--- src/rtl/mips_pkg.sv ---
// rtl/mips_pkg.sv - shared state, opcode, funct and ALU code definitions for the multicycle controller
// Contents: state_e (controller states), OP_* opcodes, F_* R-type funct codes,
// ALU_* operation codes, ctrl_t (datapath strobe bundle), dispatch() for DECODE.
package mips_pkg;

  typedef enum logic [3:0] {
    S_FETCH,
    S_DECODE,
    S_MEMADR,
    S_MEMRD,
    S_MEMWB,
    S_MEMWR,
    S_EXEC_R,
    S_EXEC_I,
    S_ALUWB,
    S_BRANCH,
    S_JUMP,
    S_TRAP
  } state_e;

  localparam logic [5:0] OP_RTYPE = 6'b000000;
  localparam logic [5:0] OP_J     = 6'b000010;
  localparam logic [5:0] OP_BEQ   = 6'b000100;
  localparam logic [5:0] OP_ADDIU = 6'b001001;
  localparam logic [5:0] OP_ORI   = 6'b001101;
  localparam logic [5:0] OP_LUI   = 6'b001111;
  localparam logic [5:0] OP_LW    = 6'b100011;
  localparam logic [5:0] OP_SW    = 6'b101011;

  localparam logic [5:0] F_ADDU = 6'b100001;
  localparam logic [5:0] F_SUBU = 6'b100011;
  localparam logic [5:0] F_AND  = 6'b100100;
  localparam logic [5:0] F_OR   = 6'b100101;
  localparam logic [5:0] F_SLTU = 6'b101011;

  localparam logic [2:0] ALU_AND = 3'b000;
  localparam logic [2:0] ALU_OR  = 3'b001;
  localparam logic [2:0] ALU_ADD = 3'b010;
  localparam logic [2:0] ALU_ORZ = 3'b011;  // OR with zero-extended immediate
  localparam logic [2:0] ALU_LUI = 3'b100;
  localparam logic [2:0] ALU_DEF = 3'b101;  // unrecognised funct
  localparam logic [2:0] ALU_SUB = 3'b110;
  localparam logic [2:0] ALU_SLT = 3'b111;

  typedef struct packed {
    logic       irwrite;
    logic       pcwrite;
    logic       iord;
    logic       memread;
    logic       memwrite;
    logic       memtoreg;
    logic       regwrite;
    logic       alusrca;
    logic [1:0] alusrcb;
    logic [1:0] pcsrc;
    logic [2:0] alucontrol;
    logic [4:0] destreg;
  } ctrl_t;

  function automatic state_e dispatch(input logic [5:0] op);
    case (op)
      OP_RTYPE:                 return S_EXEC_R;
      OP_LW, OP_SW:             return S_MEMADR;
      OP_BEQ:                   return S_BRANCH;
      OP_ADDIU, OP_ORI, OP_LUI: return S_EXEC_I;
      OP_J:                     return S_JUMP;
      default:                  return S_TRAP;
    endcase
  endfunction

endpackage

--- src/rtl/mips_mc_control_if.sv ---
// rtl/mips_mc_control_if.sv - controller <-> datapath signal bundle
// master: the controller (reads instr/zero/mem_ready, drives strobes, trap, instret).
// slave:  the datapath/memory side (drives instr/zero/mem_ready, reads the rest).
interface mips_mc_control_if #(
  parameter int INSTRET_W = 32
);
  logic [31:0]          instr;
  logic                 zero;
  logic                 mem_ready;
  logic                 irwrite;
  logic                 pcwrite;
  logic                 iord;
  logic                 memread;
  logic                 memwrite;
  logic                 memtoreg;
  logic                 regwrite;
  logic                 alusrca;
  logic [1:0]           alusrcb;
  logic [1:0]           pcsrc;
  logic [2:0]           alucontrol;
  logic [4:0]           destreg;
  logic                 trap;
  logic [INSTRET_W-1:0] instret;

  modport master (
    input  instr, zero, mem_ready,
    output irwrite, pcwrite, iord, memread, memwrite, memtoreg, regwrite, alusrca,
           alusrcb, pcsrc, alucontrol, destreg, trap, instret
  );

  modport slave (
    output instr, zero, mem_ready,
    input  irwrite, pcwrite, iord, memread, memwrite, memtoreg, regwrite, alusrca,
           alusrcb, pcsrc, alucontrol, destreg, trap, instret
  );
endinterface

--- src/rtl/mips_alu_dec.sv ---
// rtl/mips_alu_dec.sv - combinational ALU operation decoder
// Ports: op_i (instr[31:26]), funct_i (instr[5:0]) -> alucontrol_o.
// R-type decodes funct; I-type decodes opcode (addiu and anything else -> add).
module mips_alu_dec
  import mips_pkg::*;
(
  input  logic [5:0] op_i,
  input  logic [5:0] funct_i,
  output logic [2:0] alucontrol_o
);

  always_comb begin
    alucontrol_o = ALU_ADD;
    if (op_i == OP_RTYPE) begin
      case (funct_i)
        F_ADDU:  alucontrol_o = ALU_ADD;
        F_SUBU:  alucontrol_o = ALU_SUB;
        F_AND:   alucontrol_o = ALU_AND;
        F_OR:    alucontrol_o = ALU_OR;
        F_SLTU:  alucontrol_o = ALU_SLT;
        default: alucontrol_o = ALU_DEF;
      endcase
    end else begin
      case (op_i)
        OP_ORI:  alucontrol_o = ALU_ORZ;
        OP_LUI:  alucontrol_o = ALU_LUI;
        default: alucontrol_o = ALU_ADD;
      endcase
    end
  end

endmodule

--- src/rtl/mips_mc_control.sv ---
// rtl/mips_mc_control.sv - multicycle MIPS-subset controller FSM
// Ports: clk, reset_n (async, active-low), bus (mips_mc_control_if.master).
// Parameters: MEM_TIMEOUT (memory wait limit), INSTRET_W (retired counter width).
// Optional macro MIPS_MC_TIMEOUT_EN: trap when a memory access waits MEM_TIMEOUT cycles.
module mips_mc_control
  import mips_pkg::*;
#(
  parameter int MEM_TIMEOUT = 15,
  parameter int INSTRET_W   = 32
) (
  input  logic               clk,
  input  logic               reset_n,
  mips_mc_control_if.master  bus
);

  localparam logic [7:0] TMO = 8'(MEM_TIMEOUT);

  state_e               state_q, state_d;
  logic [7:0]           wait_q, wait_d;
  logic [INSTRET_W-1:0] instret_q, instret_d;
  logic                 trap_q;
  logic                 tmo;
  logic                 waiting;
  logic                 retire;
  logic [2:0]           alu_dec;
  ctrl_t                ctl;

  logic [31:0] ir;
  logic [5:0]  op;
  assign ir = bus.instr;
  assign op = ir[31:26];

  // rs and shamt never influence control
  logic unused_ir_bits;
  assign unused_ir_bits = ^{ir[25:21], ir[10:6]};

  mips_alu_dec u_alu_dec (
    .op_i        (op),
    .funct_i     (ir[5:0]),
    .alucontrol_o(alu_dec)
  );

`ifdef MIPS_MC_TIMEOUT_EN
  assign tmo = !bus.mem_ready && (wait_q == TMO);
`else
  assign tmo = 1'b0;
`endif

  always_comb begin
    state_d = state_q;
    case (state_q)
      S_FETCH:  if (bus.mem_ready) state_d = S_DECODE; else if (tmo) state_d = S_TRAP;
      S_DECODE: state_d = dispatch(op);
      S_MEMADR: state_d = (op == OP_SW) ? S_MEMWR : S_MEMRD;
      S_MEMRD:  if (bus.mem_ready) state_d = S_MEMWB; else if (tmo) state_d = S_TRAP;
      S_MEMWB:  state_d = S_FETCH;
      S_MEMWR:  if (bus.mem_ready) state_d = S_FETCH; else if (tmo) state_d = S_TRAP;
      S_EXEC_R: state_d = S_ALUWB;
      S_EXEC_I: state_d = S_ALUWB;
      S_ALUWB:  state_d = S_FETCH;
      S_BRANCH: state_d = S_FETCH;
      S_JUMP:   state_d = S_FETCH;
      default:  state_d = S_TRAP;
    endcase
  end

  // Clearing on every transition covers entry into each wait state; the
  // counter saturates at the limit so it can never wrap back to zero.
  assign waiting = (state_q == S_FETCH) || (state_q == S_MEMRD) || (state_q == S_MEMWR);

  always_comb begin
    wait_d = wait_q;
    if (state_d != state_q) begin
      wait_d = '0;
    end else if (waiting && !bus.mem_ready && (wait_q != TMO)) begin
      wait_d = wait_q + 8'd1;
    end
  end

  assign retire = (state_q == S_ALUWB) || (state_q == S_MEMWB) || (state_q == S_BRANCH) ||
                  (state_q == S_JUMP)  || ((state_q == S_MEMWR) && bus.mem_ready);
  assign instret_d = retire ? instret_q + INSTRET_W'(1) : instret_q;

  always_ff @(posedge clk or negedge reset_n) begin
    if (!reset_n) begin
      state_q   <= S_FETCH;
      wait_q    <= '0;
      instret_q <= '0;
      trap_q    <= 1'b0;
    end else begin
      state_q   <= state_d;
      wait_q    <= wait_d;
      instret_q <= instret_d;
      trap_q    <= (state_d == S_TRAP);
    end
  end

  // Strobes decode from the current state; FETCH and BRANCH also look at the
  // same-cycle mem_ready/zero. Everything is held low while reset_n is low.
  always_comb begin
    ctl = '0;
    case (state_q)
      S_FETCH: begin
        ctl.memread    = 1'b1;
        ctl.alusrcb    = 2'b01;
        ctl.alucontrol = ALU_ADD;
        ctl.irwrite    = bus.mem_ready;
        ctl.pcwrite    = bus.mem_ready;
      end
      S_DECODE: begin
        ctl.alusrcb    = 2'b11;
        ctl.alucontrol = ALU_ADD;
      end
      S_MEMADR: begin
        ctl.alusrca    = 1'b1;
        ctl.alusrcb    = 2'b10;
        ctl.alucontrol = ALU_ADD;
      end
      S_MEMRD: begin
        ctl.iord    = 1'b1;
        ctl.memread = 1'b1;
      end
      S_MEMWB: begin
        ctl.regwrite = 1'b1;
        ctl.memtoreg = 1'b1;
        ctl.destreg  = ir[20:16];
      end
      S_MEMWR: begin
        ctl.iord     = 1'b1;
        ctl.memwrite = 1'b1;
      end
      S_EXEC_R: ctl.alucontrol = alu_dec;
      S_EXEC_I: begin
        ctl.alusrcb    = 2'b10;
        ctl.alucontrol = alu_dec;
      end
      S_ALUWB: begin
        ctl.regwrite = 1'b1;
        ctl.destreg  = (op == OP_RTYPE) ? ir[15:11] : ir[20:16];
      end
      S_BRANCH: begin
        ctl.alucontrol = ALU_SUB;
        ctl.alusrca    = 1'b1;
        ctl.pcsrc      = 2'b01;
        ctl.pcwrite    = bus.zero;
      end
      S_JUMP: begin
        ctl.pcsrc   = 2'b10;
        ctl.pcwrite = 1'b1;
      end
      default: ctl = '0;
    endcase
    if (!reset_n) begin
      ctl = '0;
    end
  end

  assign bus.irwrite    = ctl.irwrite;
  assign bus.pcwrite    = ctl.pcwrite;
  assign bus.iord       = ctl.iord;
  assign bus.memread    = ctl.memread;
  assign bus.memwrite   = ctl.memwrite;
  assign bus.memtoreg   = ctl.memtoreg;
  assign bus.regwrite   = ctl.regwrite;
  assign bus.alusrca    = ctl.alusrca;
  assign bus.alusrcb    = ctl.alusrcb;
  assign bus.pcsrc      = ctl.pcsrc;
  assign bus.alucontrol = ctl.alucontrol;
  assign bus.destreg    = ctl.destreg;
  assign bus.trap       = trap_q;
  assign bus.instret    = instret_q;

endmodule

--- src/flat_wrapper.sv ---
// flat-port wrapper written by rule: the top's interface ports become plain ports
module mips_mc_control_flat import mips_pkg::*;
#(
  parameter int MEM_TIMEOUT = 15,
  parameter int INSTRET_W   = 32
)
  (clk, reset_n, bus_instr, bus_zero, bus_mem_ready, bus_irwrite, bus_pcwrite, bus_iord, bus_memread, bus_memwrite, bus_memtoreg, bus_regwrite, bus_alusrca, bus_alusrcb, bus_pcsrc, bus_alucontrol, bus_destreg, bus_trap, bus_instret);
  mips_mc_control_if #(.INSTRET_W(INSTRET_W)) bus_i ();
  input  logic clk;
  input  logic reset_n;
  input wire logic [$bits(bus_i.instr)-1:0] bus_instr;
  input wire logic [$bits(bus_i.zero)-1:0] bus_zero;
  input wire logic [$bits(bus_i.mem_ready)-1:0] bus_mem_ready;
  output wire logic [$bits(bus_i.irwrite)-1:0] bus_irwrite;
  output wire logic [$bits(bus_i.pcwrite)-1:0] bus_pcwrite;
  output wire logic [$bits(bus_i.iord)-1:0] bus_iord;
  output wire logic [$bits(bus_i.memread)-1:0] bus_memread;
  output wire logic [$bits(bus_i.memwrite)-1:0] bus_memwrite;
  output wire logic [$bits(bus_i.memtoreg)-1:0] bus_memtoreg;
  output wire logic [$bits(bus_i.regwrite)-1:0] bus_regwrite;
  output wire logic [$bits(bus_i.alusrca)-1:0] bus_alusrca;
  output wire logic [$bits(bus_i.alusrcb)-1:0] bus_alusrcb;
  output wire logic [$bits(bus_i.pcsrc)-1:0] bus_pcsrc;
  output wire logic [$bits(bus_i.alucontrol)-1:0] bus_alucontrol;
  output wire logic [$bits(bus_i.destreg)-1:0] bus_destreg;
  output wire logic [$bits(bus_i.trap)-1:0] bus_trap;
  output wire logic [$bits(bus_i.instret)-1:0] bus_instret;
  assign bus_i.instr = bus_instr;
  assign bus_i.zero = bus_zero;
  assign bus_i.mem_ready = bus_mem_ready;
  assign bus_irwrite = bus_i.irwrite;
  assign bus_pcwrite = bus_i.pcwrite;
  assign bus_iord = bus_i.iord;
  assign bus_memread = bus_i.memread;
  assign bus_memwrite = bus_i.memwrite;
  assign bus_memtoreg = bus_i.memtoreg;
  assign bus_regwrite = bus_i.regwrite;
  assign bus_alusrca = bus_i.alusrca;
  assign bus_alusrcb = bus_i.alusrcb;
  assign bus_pcsrc = bus_i.pcsrc;
  assign bus_alucontrol = bus_i.alucontrol;
  assign bus_destreg = bus_i.destreg;
  assign bus_trap = bus_i.trap;
  assign bus_instret = bus_i.instret;
  mips_mc_control #(.MEM_TIMEOUT(MEM_TIMEOUT), .INSTRET_W(INSTRET_W)) u_core (.clk(clk), .reset_n(reset_n), .bus(bus_i));
endmodule
--- config.mk ---
export PLATFORM = asap7
export DESIGN_NAME = mips_mc_control_flat
export DESIGN_NICKNAME = d
export VERILOG_FILES = /design/src/rtl/mips_pkg.sv /design/src/rtl/mips_mc_control_if.sv /design/src/rtl/mips_alu_dec.sv /design/src/rtl/mips_mc_control.sv /design/src/flat_wrapper.sv
export SDC_FILE = /design/constraint.sdc
export NUM_CORES = 1
export LEC_CHECK = 0
export BUFFER_PORTS_ARGS = -buffer_cell BUFx4_ASAP7_75t_R
export CAP_MARGIN = 30
export CORE_AREA = 2 2 13.1 13.3
export CORNER = WC
export CTS_BUF_LIST = BUFx4_ASAP7_75t_R BUFx8_ASAP7_75t_R BUFx16f_ASAP7_75t_R
export DETAILED_ROUTE_END_ITERATION = 8
export DIE_AREA = 0 0 15.1 15.3
export HOLD_SLACK_MARGIN = 8.0
export SYNTH_ARGS = -nofsm -noshare
export SYNTH_HDL_FRONTEND = slang
export SYNTH_SLANG_ARGS = --single-unit
--- constraint.sdc ---
# times in ps, capacitances in fF
create_clock -name clk -period 468 [get_ports clk]
set_input_delay 93.6 -clock clk [delete_from_list [all_inputs] [get_ports clk]]
set_output_delay 93.6 -clock clk [all_outputs]
set_load 0.5 [all_outputs]
==> results_dict.tcl, run 1 <==
set metrics [dict create \
    finalHoldWorstSlack_ps 49.31 \
    first_global_vias 2861 \
    fp.dieH_um 15.30 \
    netlist.top_cell.by_area "DFFASRHQNx1_ASAP7_75t_R" \
    synth.top_cells.by_area "DFFASRHQNx1_ASAP7_75t_R (39%), XNOR2x2_ASAP7_75t_R (10%), INVx1_ASAP7_75t_R (5.3%), OR3x1_ASAP7_75t_R (5.3%), OR4x1_ASAP7_75t_R (4.8%)" \
    critical_path_peak_fanout 5 \
    critPathLaunchType "flop" \
    relSlewSlack_pct 29.47 \
    slew_at_the_pin_closest_to_its_max_slew_limit_ps 225.7 \
    max_stage_delay_ps 117 \
    failed_checks "setup timing" \
    finalHoldViolCount 0 \
    layout-drive-gt1-share_pct 47.60 \
    die_w_um 15.10 \
    design.final.nets 472 \
    initial_utilization_pct 29.76 \
    layout_setup_ws_ps -62.23 \
    grt_use_m3_pct 8.766 \
    grt_overflow_total 0 \
    tns_ps -1380 \
    power.density_cell_area_nw_per_um2 6654 \
    max_freq_mhz 1886 \
    cts.sinks 37 \
    timing_worst_setup_path_type "reg -> out" \
    rsz_0062_raised_after_global_routing "true" \
    cp.required_ps 374 \
    routed_via_density 5.802 \
    family_with_the_most_delay_on_the_worst_path "flip-flops" \
    worst-endpoint-arrival_ps 437 \
    synth_warnings 1 \
    global_route_wire_length_before_repair_mm 1.439 \
    synth.ff_latch_count 37 \
    setup_viol 33 \
    cts_htree_levels 2 \
    floorplan.die_area_um2 231.0 \
    clk_pin_slew_worst_paths_ps 32 \
    grt.m2_usage_pct 9.427 \
    post-dp-hpwl_um 745.1 \
    core_area_um2 121.9 \
    cap_violations 0 \
    synth.lib_cells_used.distinct 32 \
    tritoncts "built" \
    routed_wire_length_per_instance_um 1.790 \
    boundaryPins 89 \
    timing.critical_path.to_type "output pin" \
    drc_markers 0 \
    port-buffer-count 78 \
    most_frequent_cells_after_synthesis "INVx1_ASAP7_75t_R (44), DFFASRHQNx1_ASAP7_75t_R (37), XNOR2x2_ASAP7_75t_R (23)" \
    synth_sequential_area_ratio_pct 38.65 \
    cts-root-buf "BUFx4_ASAP7_75t_R" \
    max-vdd-ir-drop_uv 4224 \
    synth_largest_type_area_fraction_pct 38.65 \
    timing.critical_path.slowest_stage_cell "DFFASRHQNx1_ASAP7_75t_R" \
    power_w 0.0003601 \
    synth.most_common_cell "INVx1_ASAP7_75t_R" \
    final.min_clock_period_ps 530.2 \
    syn-cell-area_um2 36.29 \
    antenna_cells_inserted 0 \
    route.vias.total 3011 \
    pin_count_of_the_biggest_net_entering_global_routing 35 \
    power.leakage_nw 726.2 \
    asyncSetResetFlopFracSynth_pct 100.0 \
    ant_nets 0 \
    clk_latency_ps 80 \
    top_usage_layer "M2" \
    cts_inserted_buffers 5 \
    drt_first_pass_iters 4 \
    groute.usage.overall_pct 4.785 \
    place.gp.congestion 0.5634 \
    syn-instance-count 271 \
    maxSlewViolCount 0 \
    run_status "finished with violations" \
    yosys_most_used_dff "DFFASRHQNx1_ASAP7_75t_R" \
    grtUsagem4_pct 4.339 \
    worst_hold_path_type "in -> async" \
    post_synthesis_to_final_layout_area_growth_pct 49.09 \
    layout_worst_path_cycle_share_pct 113.3 \
    synth.avg_cell_area_um2 0.1339 \
    crit_chain "BUFx3, AND3x4, AND3x1, AO21x2, AO32x1, BUFx4f" \
    critical_path.n_buffers_inverters 2 \
    worst_clock_skew_ps 4.933 \
    detailedRoute.firstIterationViolations 77 \
    clock_tree.buffer_depth 2 \
    utilization_pct 44.37 \
    finalWirelength_um 929 \
    row_count 41 \
]
[metrics by stage]
stage                     instances  cell area, µm²  setup slack, ps
after global routing            519           54.11           -76.41
final                           519           54.11           -62.23
after CTS                       513           52.49           -71.01
after global placement          489           49.63           -52.87
after detailed placement        489           49.63           -58.46
after floorplan                 307           37.88           -33.42
[power by group]
part	switching (W)	internal [W]	leakage (nW)
combinational	0.0000864	0.000131	616
sequential	0.0000100	0.0000852	97.0
clock	0.0000226	0.0000239	13.2
total	0.000119	0.000240	726
[cell families after synthesis]
group	after synthesis	synth area share [%]
AOI/OAI and AO/OA	37	11.13
DFF	37	38.65
other	1	0.1205
and+or+nand+nor	101	26.07
buffers and inverters	64	10.04
xor gates and xnor gates	31	13.98
[repair_timing]
item,in CTS,in global routing
setup buffers,17,9
hold buffers,0,1
resized for setup,37,34
pin swaps,22,19
endpoints found under the setup margin,36,44
hold endpoints to repair,0,3
[per-layer routing]
metal  up-vias  wire [µm]  share of wire (%)
M6           0          0                  0
M2        1619        341                 37
M7           -          0                  0
M1        1198          -                  -
M3         170        411                 44
M5           0         24                2.6
M4          24        152                 16
[cell type report]
cell class                      instances  area, µm²
Clock buffer                            8     0.8165
Fill cell                             655      67.84
Inverter                               46      2.100
Multi-Input combinational cell        169      19.32
Sequential cell                        37      14.03
Tap cell                               82      2.391
Tie cell                               37      1.618
Timing Repair Buffer                  140      13.84
[final timing paths]
path / slack [ps] / endpoint / start / cells after the start
worst max-delay path: -62 / bus_destreg[0] / u_core.state_q[2] / 6
worst min-delay path: 49 / u_core.bus.instret[13] / reset_n / 2
worst max register to register: -53 / u_core.bus.instret[24] / u_core.state_q[3] / 6
worst min register to register: 107 / u_core.bus.instret[10] / u_core.bus.instret[10] / 2
max in group asynchronous: 310 / u_core.bus.instret[3] / reset_n / 2
min in group clk: 93 / u_core.state_q[0] / bus_instr[30] / 4
[cells in the final DEF, fill, tap and decap left out, types with 2 or more instances in the layout]
master,count
OAI21x1_ASAP7_75t_R,4
BUFx6f_ASAP7_75t_R,12
AND2x4_ASAP7_75t_R,4
XNOR2x1_ASAP7_75t_R,7
AND2x2_ASAP7_75t_R,5
AND4x1_ASAP7_75t_R,5
NOR2x1_ASAP7_75t_R,8
TIEHIx1_ASAP7_75t_R,37
NOR2x2_ASAP7_75t_R,3
OR2x2_ASAP7_75t_R,8
BUFx4_ASAP7_75t_R,71
INVx1_ASAP7_75t_R,43
OR5x1_ASAP7_75t_R,6
XNOR2x2_ASAP7_75t_R,23
AND3x1_ASAP7_75t_R,12
AO21x1_ASAP7_75t_R,11
AO32x1_ASAP7_75t_R,7
BUFx3_ASAP7_75t_R,17
BUFx4f_ASAP7_75t_R,11
OR3x1_ASAP7_75t_R,22
OA21x2_ASAP7_75t_R,5
OA211x2_ASAP7_75t_R,2
BUFx2_ASAP7_75t_R,36
OR4x1_ASAP7_75t_R,17
DFFASRHQNx1_ASAP7_75t_R,37
AOI21x1_ASAP7_75t_R,2
INVx2_ASAP7_75t_R,2
NAND2x1_ASAP7_75t_R,7
AO221x1_ASAP7_75t_R,2
[registers in the layout (all words and copies together), names as in the netlist]
register	flops
u_core.state_q	4
u_core.bus.trap	1
u_core.bus.instret	32
(Power assumes the default switching activity.)
==> run 2, diff against run 1 <==
--- a/config.mk
+++ b/config.mk
@@ -7,11 +7,11 @@
 export LEC_CHECK = 0
 export BUFFER_PORTS_ARGS = -buffer_cell BUFx4_ASAP7_75t_R
 export CAP_MARGIN = 30
-export CORE_AREA = 2 2 13.1 13.3
+export CORE_AREA = 2 2 12.3 12.5
 export CORNER = WC
 export CTS_BUF_LIST = BUFx4_ASAP7_75t_R BUFx8_ASAP7_75t_R BUFx16f_ASAP7_75t_R
 export DETAILED_ROUTE_END_ITERATION = 8
-export DIE_AREA = 0 0 15.1 15.3
+export DIE_AREA = 0 0 14.3 14.5
 export HOLD_SLACK_MARGIN = 8.0
 export SYNTH_ARGS = -nofsm -noshare
 export SYNTH_HDL_FRONTEND = slang
==> results_dict.tcl, run 2 (same netlist as run 1, synthesis figures left out) <==
set metrics [dict create \
    die_w_um 14.30 \
    route.vias.total 2994 \
    finalHoldWorstSlack_ps 83.64 \
    cap_violations 0 \
    failed_checks "setup timing" \
    power.leakage_nw 693.8 \
    layout_worst_path_cycle_share_pct 115.8 \
    power_w 0.0003368 \
    groute.usage.overall_pct 5.112 \
    timing.reg2reg.setup_slack_ps -74 \
    max-vdd-ir-drop_uv 3032 \
    worstRegToRegCells 8 \
    cts-root-buf "BUFx4_ASAP7_75t_R" \
    storage_cell_area_um2 14.03 \
    seq_power_share_pct 28.2 \
    final.fill_count 561 \
    layout_common_cells "BUFx4_ASAP7_75t_R (74), INVx1_ASAP7_75t_R (44), BUFx2_ASAP7_75t_R (40)" \
    p_clk_share_pct 12.7 \
    rsz_0062_raised_after_global_routing "true" \
    slew_at_the_pin_closest_to_its_max_slew_limit_ps 170.0 \
    dp_slack_ps -46.80 \
    post-dp-hpwl_um 729.4 \
    layout_setup_ws_ps -74.03 \
    critical_path_peak_fanout 8 \
    routed_wire_length_per_instance_um 1.741 \
    antenna_cells_inserted 0 \
    boundaryPins 89 \
    clk_latency_ps 81 \
    clk_pin_slew_worst_paths_ps 34 \
    grt_overflow_total 0 \
    drt_first_pass_iters 3 \
    relSlewSlack_pct 46.87 \
    floorplan.die_area_um2 207.4 \
    ant_nets 0 \
    first_global_vias 2852 \
    finalHoldViolCount 0 \
    run_status "finished with violations" \
    largest_register_ffs 32 \
    power.switching_w 0.0001142 \
    layout-drive-gt1-share_pct 45.85 \
    layout.cells.most_common "BUFx4_ASAP7_75t_R" \
    setup_viol 39 \
    cts.sinks 37 \
    critical_path.reg2reg.startpoint "u_core.state_q[2]" \
    multi_input_comb_area_um2 18.94 \
    intPower_w 0.0002220 \
    fp.dieH_um 14.50 \
    timing.critical_path.to_type "flop" \
    swShare_pct 33.89 \
    final.min_clock_period_ps 542.0 \
    max_freq_mhz 1845 \
    core_area_um2 104.7 \
    critPathLaunchType "flop" \
    utilization_pct 50.22 \
    worstReg2RegEnd "u_core.bus.instret[24]" \
    detailedRoute.firstIterationViolations 26 \
    drc_markers 0 \
    row_count 38 \
    timing_worst_setup_path_type "reg -> reg" \
    finalWirelength_um 888 \
    power.density_cell_area_nw_per_um2 6405 \
    cts_inserted_buffers 5 \
    hold_buffer_count_at_cts 0 \
    initial_utilization_pct 34.66 \
    port-buffer-count 78 \
    design.final.nets 469 \
    power.share.combinational_pct 59.1 \
    global_route_wire_length_before_repair_mm 1.411 \
    worst_clock_skew_ps 5.043 \
    place.gp.congestion 0.5400 \
    routed_via_density 5.871 \
    worst-endpoint-arrival_ps 594 \
    cts_htree_levels 2 \
    tritoncts "built" \
    cp.required_ps 520 \
    clock_tree.buffer_depth 2 \
    pin_count_of_the_biggest_net_entering_global_routing 38 \
    maxSlewViolCount 0 \
    post_synthesis_to_final_layout_area_growth_pct 44.92 \
    worst_hold_path_type "in -> async" \
]
==> run 2: changes by cell type in the layout (fill, tap and decap cells not counted), moves of 2 or more <==
cell                previous run  this run
BUFx2_ASAP7_75t_R             36        40
BUFx3_ASAP7_75t_R             17        15
NOR2x2_ASAP7_75t_R             3         0
BUFx6f_ASAP7_75t_R            12         6
NOR2x1_ASAP7_75t_R             8        11
AND2x4_ASAP7_75t_R             4         2
BUFx4f_ASAP7_75t_R            11         8
AND2x2_ASAP7_75t_R             5         7
BUFx4_ASAP7_75t_R             71        74
==> run 2: through the flow <==
stage                     cells  area, µm²  setup TNS (ps)
after floorplan             307      37.88          -318.1
after global placement      485      49.64          -444.8
after detailed placement    485      49.64          -546.8
after CTS                   503      51.44           -1532
after global routing        510      52.59           -2341
final                       510      52.59           -1778
==> run 2: how the worst max path moves through the flow <==
stage / startpoint / endpoint / slack (ps) / cells after the start
2_1_floorplan: u_core.state_q[0] / u_core.bus.instret[23] / -33 / 8
3_5_place_dp: bus_mem_ready / u_core.bus.instret[24] / -47 / 8
3_3_place_gp: bus_mem_ready / u_core.bus.instret[29] / -41 / 8
4_1_cts: u_core.state_q[3] / bus_pcwrite / -81 / 7
6_report: u_core.state_q[2] / u_core.bus.instret[24] / -74 / 8
5_1_grt: u_core.state_q[3] / bus_destreg[4] / -90 / 7
==> run 2: repair_timing <==
item	CTS	global route
cloned	0	1
pin swaps	13	14
gates resized for setup	15	21
setup buffers	10	8
endpoints found under the setup margin	41	49
==> run 2: area by class of cell <==
cell class / instances / share of cell area (%)
Inverter: 46 / 3.965
Clock inverter: 2 / 0.2218
Tie cell: 37 / 3.077
Tap cell: 76 / 4.214
Sequential cell: 37 / 26.67
Clock buffer: 6 / 1.164
Multi-Input combinational cell: 169 / 36.01
Timing Repair Buffer: 137 / 24.67
==> run 2: critical path: stages (launching register included) <==
cell and delay [ps]:
DFFASRHQNx1_ASAP7_75t_R 110, BUFx3_ASAP7_75t_R 51, BUFx2_ASAP7_75t_R 34, NAND2x1_ASAP7_75t_R 13, AO221x2_ASAP7_75t_R 56, OR5x1_ASAP7_75t_R 88, BUFx6f_ASAP7_75t_R 38, OR5x1_ASAP7_75t_R 75
XNOR2x2_ASAP7_75t_R 46
==> run 2: power by group through the flow <==
stage | Clock (W) | Combinational (W) | Sequential, W
after floorplan | 0 | 0.000114 | 0.0000989
after global placement | 0 | 0.000177 | 0.0000979
after detailed placement | 0 | 0.000177 | 0.0000980
after CTS | 0.0000435 | 0.000189 | 0.0000953
after global routing | 0.0000455 | 0.000210 | 0.0000962
final | 0.0000427 | 0.000199 | 0.0000950
==> run 2: routing by layer <==
metal / vias to the layer above / routed length (µm) / GRT usage [%]
M5: 0 / 27 / 1.453
M1: 1191 / - / -
M2: 1608 / 330 / 10.42
M7: - / 0 / 0
M3: 158 / 413 / 9.658
M4: 37 / 116 / 3.586
M6: 0 / 0 / 0
==> run 3, diff against run 2 <==
--- a/config.mk
+++ b/config.mk
@@ -13,6 +13,7 @@
 export DETAILED_ROUTE_END_ITERATION = 8
 export DIE_AREA = 0 0 14.3 14.5
 export HOLD_SLACK_MARGIN = 8.0
+export PLACE_DENSITY_LB_ADDON = 0.08
 export SYNTH_ARGS = -nofsm -noshare
 export SYNTH_HDL_FRONTEND = slang
 export SYNTH_SLANG_ARGS = --single-unit
==> results_dict.tcl, run 3 (same netlist as run 1, synthesis figures left out) <==
set metrics [dict create \
    p_clk_share_pct 12.5 \
    pin_count_of_the_biggest_net_entering_global_routing 29 \
    cts_inserted_buffers 5 \
    place.gp.congestion 0.5432 \
    layout-drive-gt1-share_pct 46.40 \
    clk_latency_ps 80 \
    power_w 0.0003392 \
    post-dp-hpwl_um 720.4 \
    failed_checks "setup timing" \
    hold_buffer_count_at_cts 0 \
    grt_overflow_total 0 \
    relSlewSlack_pct 39.31 \
    port-buffer-count 78 \
    maxSlewViolCount 0 \
    largest_register_ffs 32 \
    cell_area_after_layout_um2 53.04 \
    max_stage_delay_ps 121 \
    rsz_0062_raised_after_global_routing "true" \
    fp.dieH_um 14.50 \
    post_synthesis_to_final_layout_area_growth_pct 46.16 \
    grtUsagem4_pct 3.754 \
    finalWirelength_um 882 \
    layout_worst_path_cycle_share_pct 114.7 \
    dp_slack_ps -50.14 \
    groute.usage.overall_pct 5.168 \
    drc_markers 0 \
    detailedRoute.firstIterationViolations 46 \
    finalHoldViolCount 0 \
    route.vias.total 2956 \
    initial_utilization_pct 34.66 \
    swShare_pct 33.60 \
    cts.sinks 37 \
    cp-startpoint "u_core.state_q[2]" \
    clock_tree.buffer_depth 2 \
    core_area_um2 104.7 \
    routed_via_density 5.830 \
    row_count 38 \
    crit_chain "BUFx6f, AND3x4, AND3x1, AO21x2, AO32x1, BUFx4f" \
    grt.m2_usage_pct 10.22 \
    worst_hold_path_type "in -> async" \
    postPlaceCellArea_um2 49.59 \
    cp.required_ps 374 \
    timing.critical_path.slowest_stage_cell "DFFASRHQNx1_ASAP7_75t_R" \
    first_global_vias 2881 \
    boundaryPins 89 \
    cts-root-buf "BUFx4_ASAP7_75t_R" \
    grt_use_m3_pct 9.644 \
    floorplan.die_area_um2 207.4 \
    die_w_um 14.30 \
    critical_path.reg2reg.startpoint "u_core.state_q[2]" \
    layout_common_cells "BUFx4_ASAP7_75t_R (73), INVx1_ASAP7_75t_R (43), DFFASRHQNx1_ASAP7_75t_R (37), TIEHIx1_ASAP7_75t_R (37), BUFx2_ASAP7_75t_R (31)" \
    timing.critical_path.to_type "output pin" \
    critPathLaunchType "flop" \
    final.min_clock_period_ps 536.9 \
    ant_nets 0 \
    max_freq_mhz 1863 \
    worstRegToRegCells 8 \
    power.share.combinational_pct 59.1 \
    drt_first_pass_iters 4 \
    setup_viol 46 \
    seq_power_share_pct 28.4 \
    clk_pin_slew_worst_paths_ps 33 \
    timing_worst_setup_path_type "reg -> out" \
    slew_at_the_pin_closest_to_its_max_slew_limit_ps 194.2 \
    routed_wire_length_per_instance_um 1.740 \
    worst_clock_skew_ps 5.137 \
    worst-endpoint-arrival_ps 443 \
    intPower_w 0.0002246 \
    critical_path_peak_fanout 6 \
    power.leakage_nw 709.0 \
    tritoncts "built" \
    layout.cells.most_common "BUFx4_ASAP7_75t_R" \
    power.switching_w 0.0001140 \
    layout_setup_ws_ps -68.90 \
    top_usage_layer "M2" \
    max-vdd-ir-drop_uv 3601 \
    cts_htree_levels 2 \
    global_route_wire_length_before_repair_mm 1.421 \
    power.density_cell_area_nw_per_um2 6396 \
    run_status "finished with violations" \
    design.final.nets 466 \
    antenna_cells_inserted 0 \
    cap_violations 0 \
]
run 3: cell types whose count changed in the layout (fill, tap and decap cells not counted), moves of 2 or more:
cell and delta:
BUFx6f_ASAP7_75t_R +2, BUFx3_ASAP7_75t_R +3, NOR2x2_ASAP7_75t_R +3, NOR2x1_ASAP7_75t_R -3, BUFx2_ASAP7_75t_R -9
run 3: power groups by stage:
stage	clock (W)	sequential, W	combinational [W]
detailed placement	0	0.0000979	0.000178
global placement	0	0.0000980	0.000178
floorplan	0	0.0000989	0.000114
finish	0.0000423	0.0000963	0.000201
CTS	0.0000437	0.0000963	0.000194
global route	0.0000458	0.0000975	0.000213
run 3: final timing paths:
kind | endpoint | slack (ps)
worst max-delay path | bus_destreg[0] | -69
worst min-delay path | u_core.bus.instret[6] | 13
worst max register to register | u_core.bus.instret[24] | -58
worst min register to register | u_core.bus.instret[10] | 106
max in group asynchronous | u_core.bus.instret[0] | 321
min in group clk | u_core.state_q[0] | 92
run 3: through the flow:
step	utilization [%]	TNS, ps	hold slack, ps	std cells
floorplan	-	-318.1	65.35	307
global placement	47.35	-456.4	99.78	484
detailed placement	47.35	-481.1	99.99	484
CTS	49.50	-1342	10.43	502
global route	50.65	-2117	8.043	507
finish	50.65	-1440	13.23	507
run 3: cell type report:
type	instances	area, µm²
clock buffers	6	0.6124
clock inverters	2	0.1166
fillers	613	51.67
inverters	46	2.100
multi-input cells	169	19.20
flip-flops and latches	37	14.03
well taps	76	2.216
tie cells	37	1.618
repair buffers	134	13.15
run 3: repair_timing:
action                                 CTS  global route
setup buffers                           10             6
resized for setup                       28            26
pin swaps                               12            18
endpoints found under the hold margin    0             0
setup endpoints to repair               33            48
gates cloned                             0             1
run 3: critical path, delay by kind of cell (launching register included):
family | cells | cell delay, ps
AO/OA/AOI/OAI | 2 | 97
buffers and inverters | 2 | 75
flip-flops | 1 | 121
AND/OR/NAND/NOR | 2 | 69
run 3: metal layers:
layer | wire length, µm | share of wire [%]
M2 | 331 | 38
M3 | 396 | 45
M4 | 123 | 14
M5 | 31 | 3.5
M6 | 0 | 0
M7 | 0 | 0
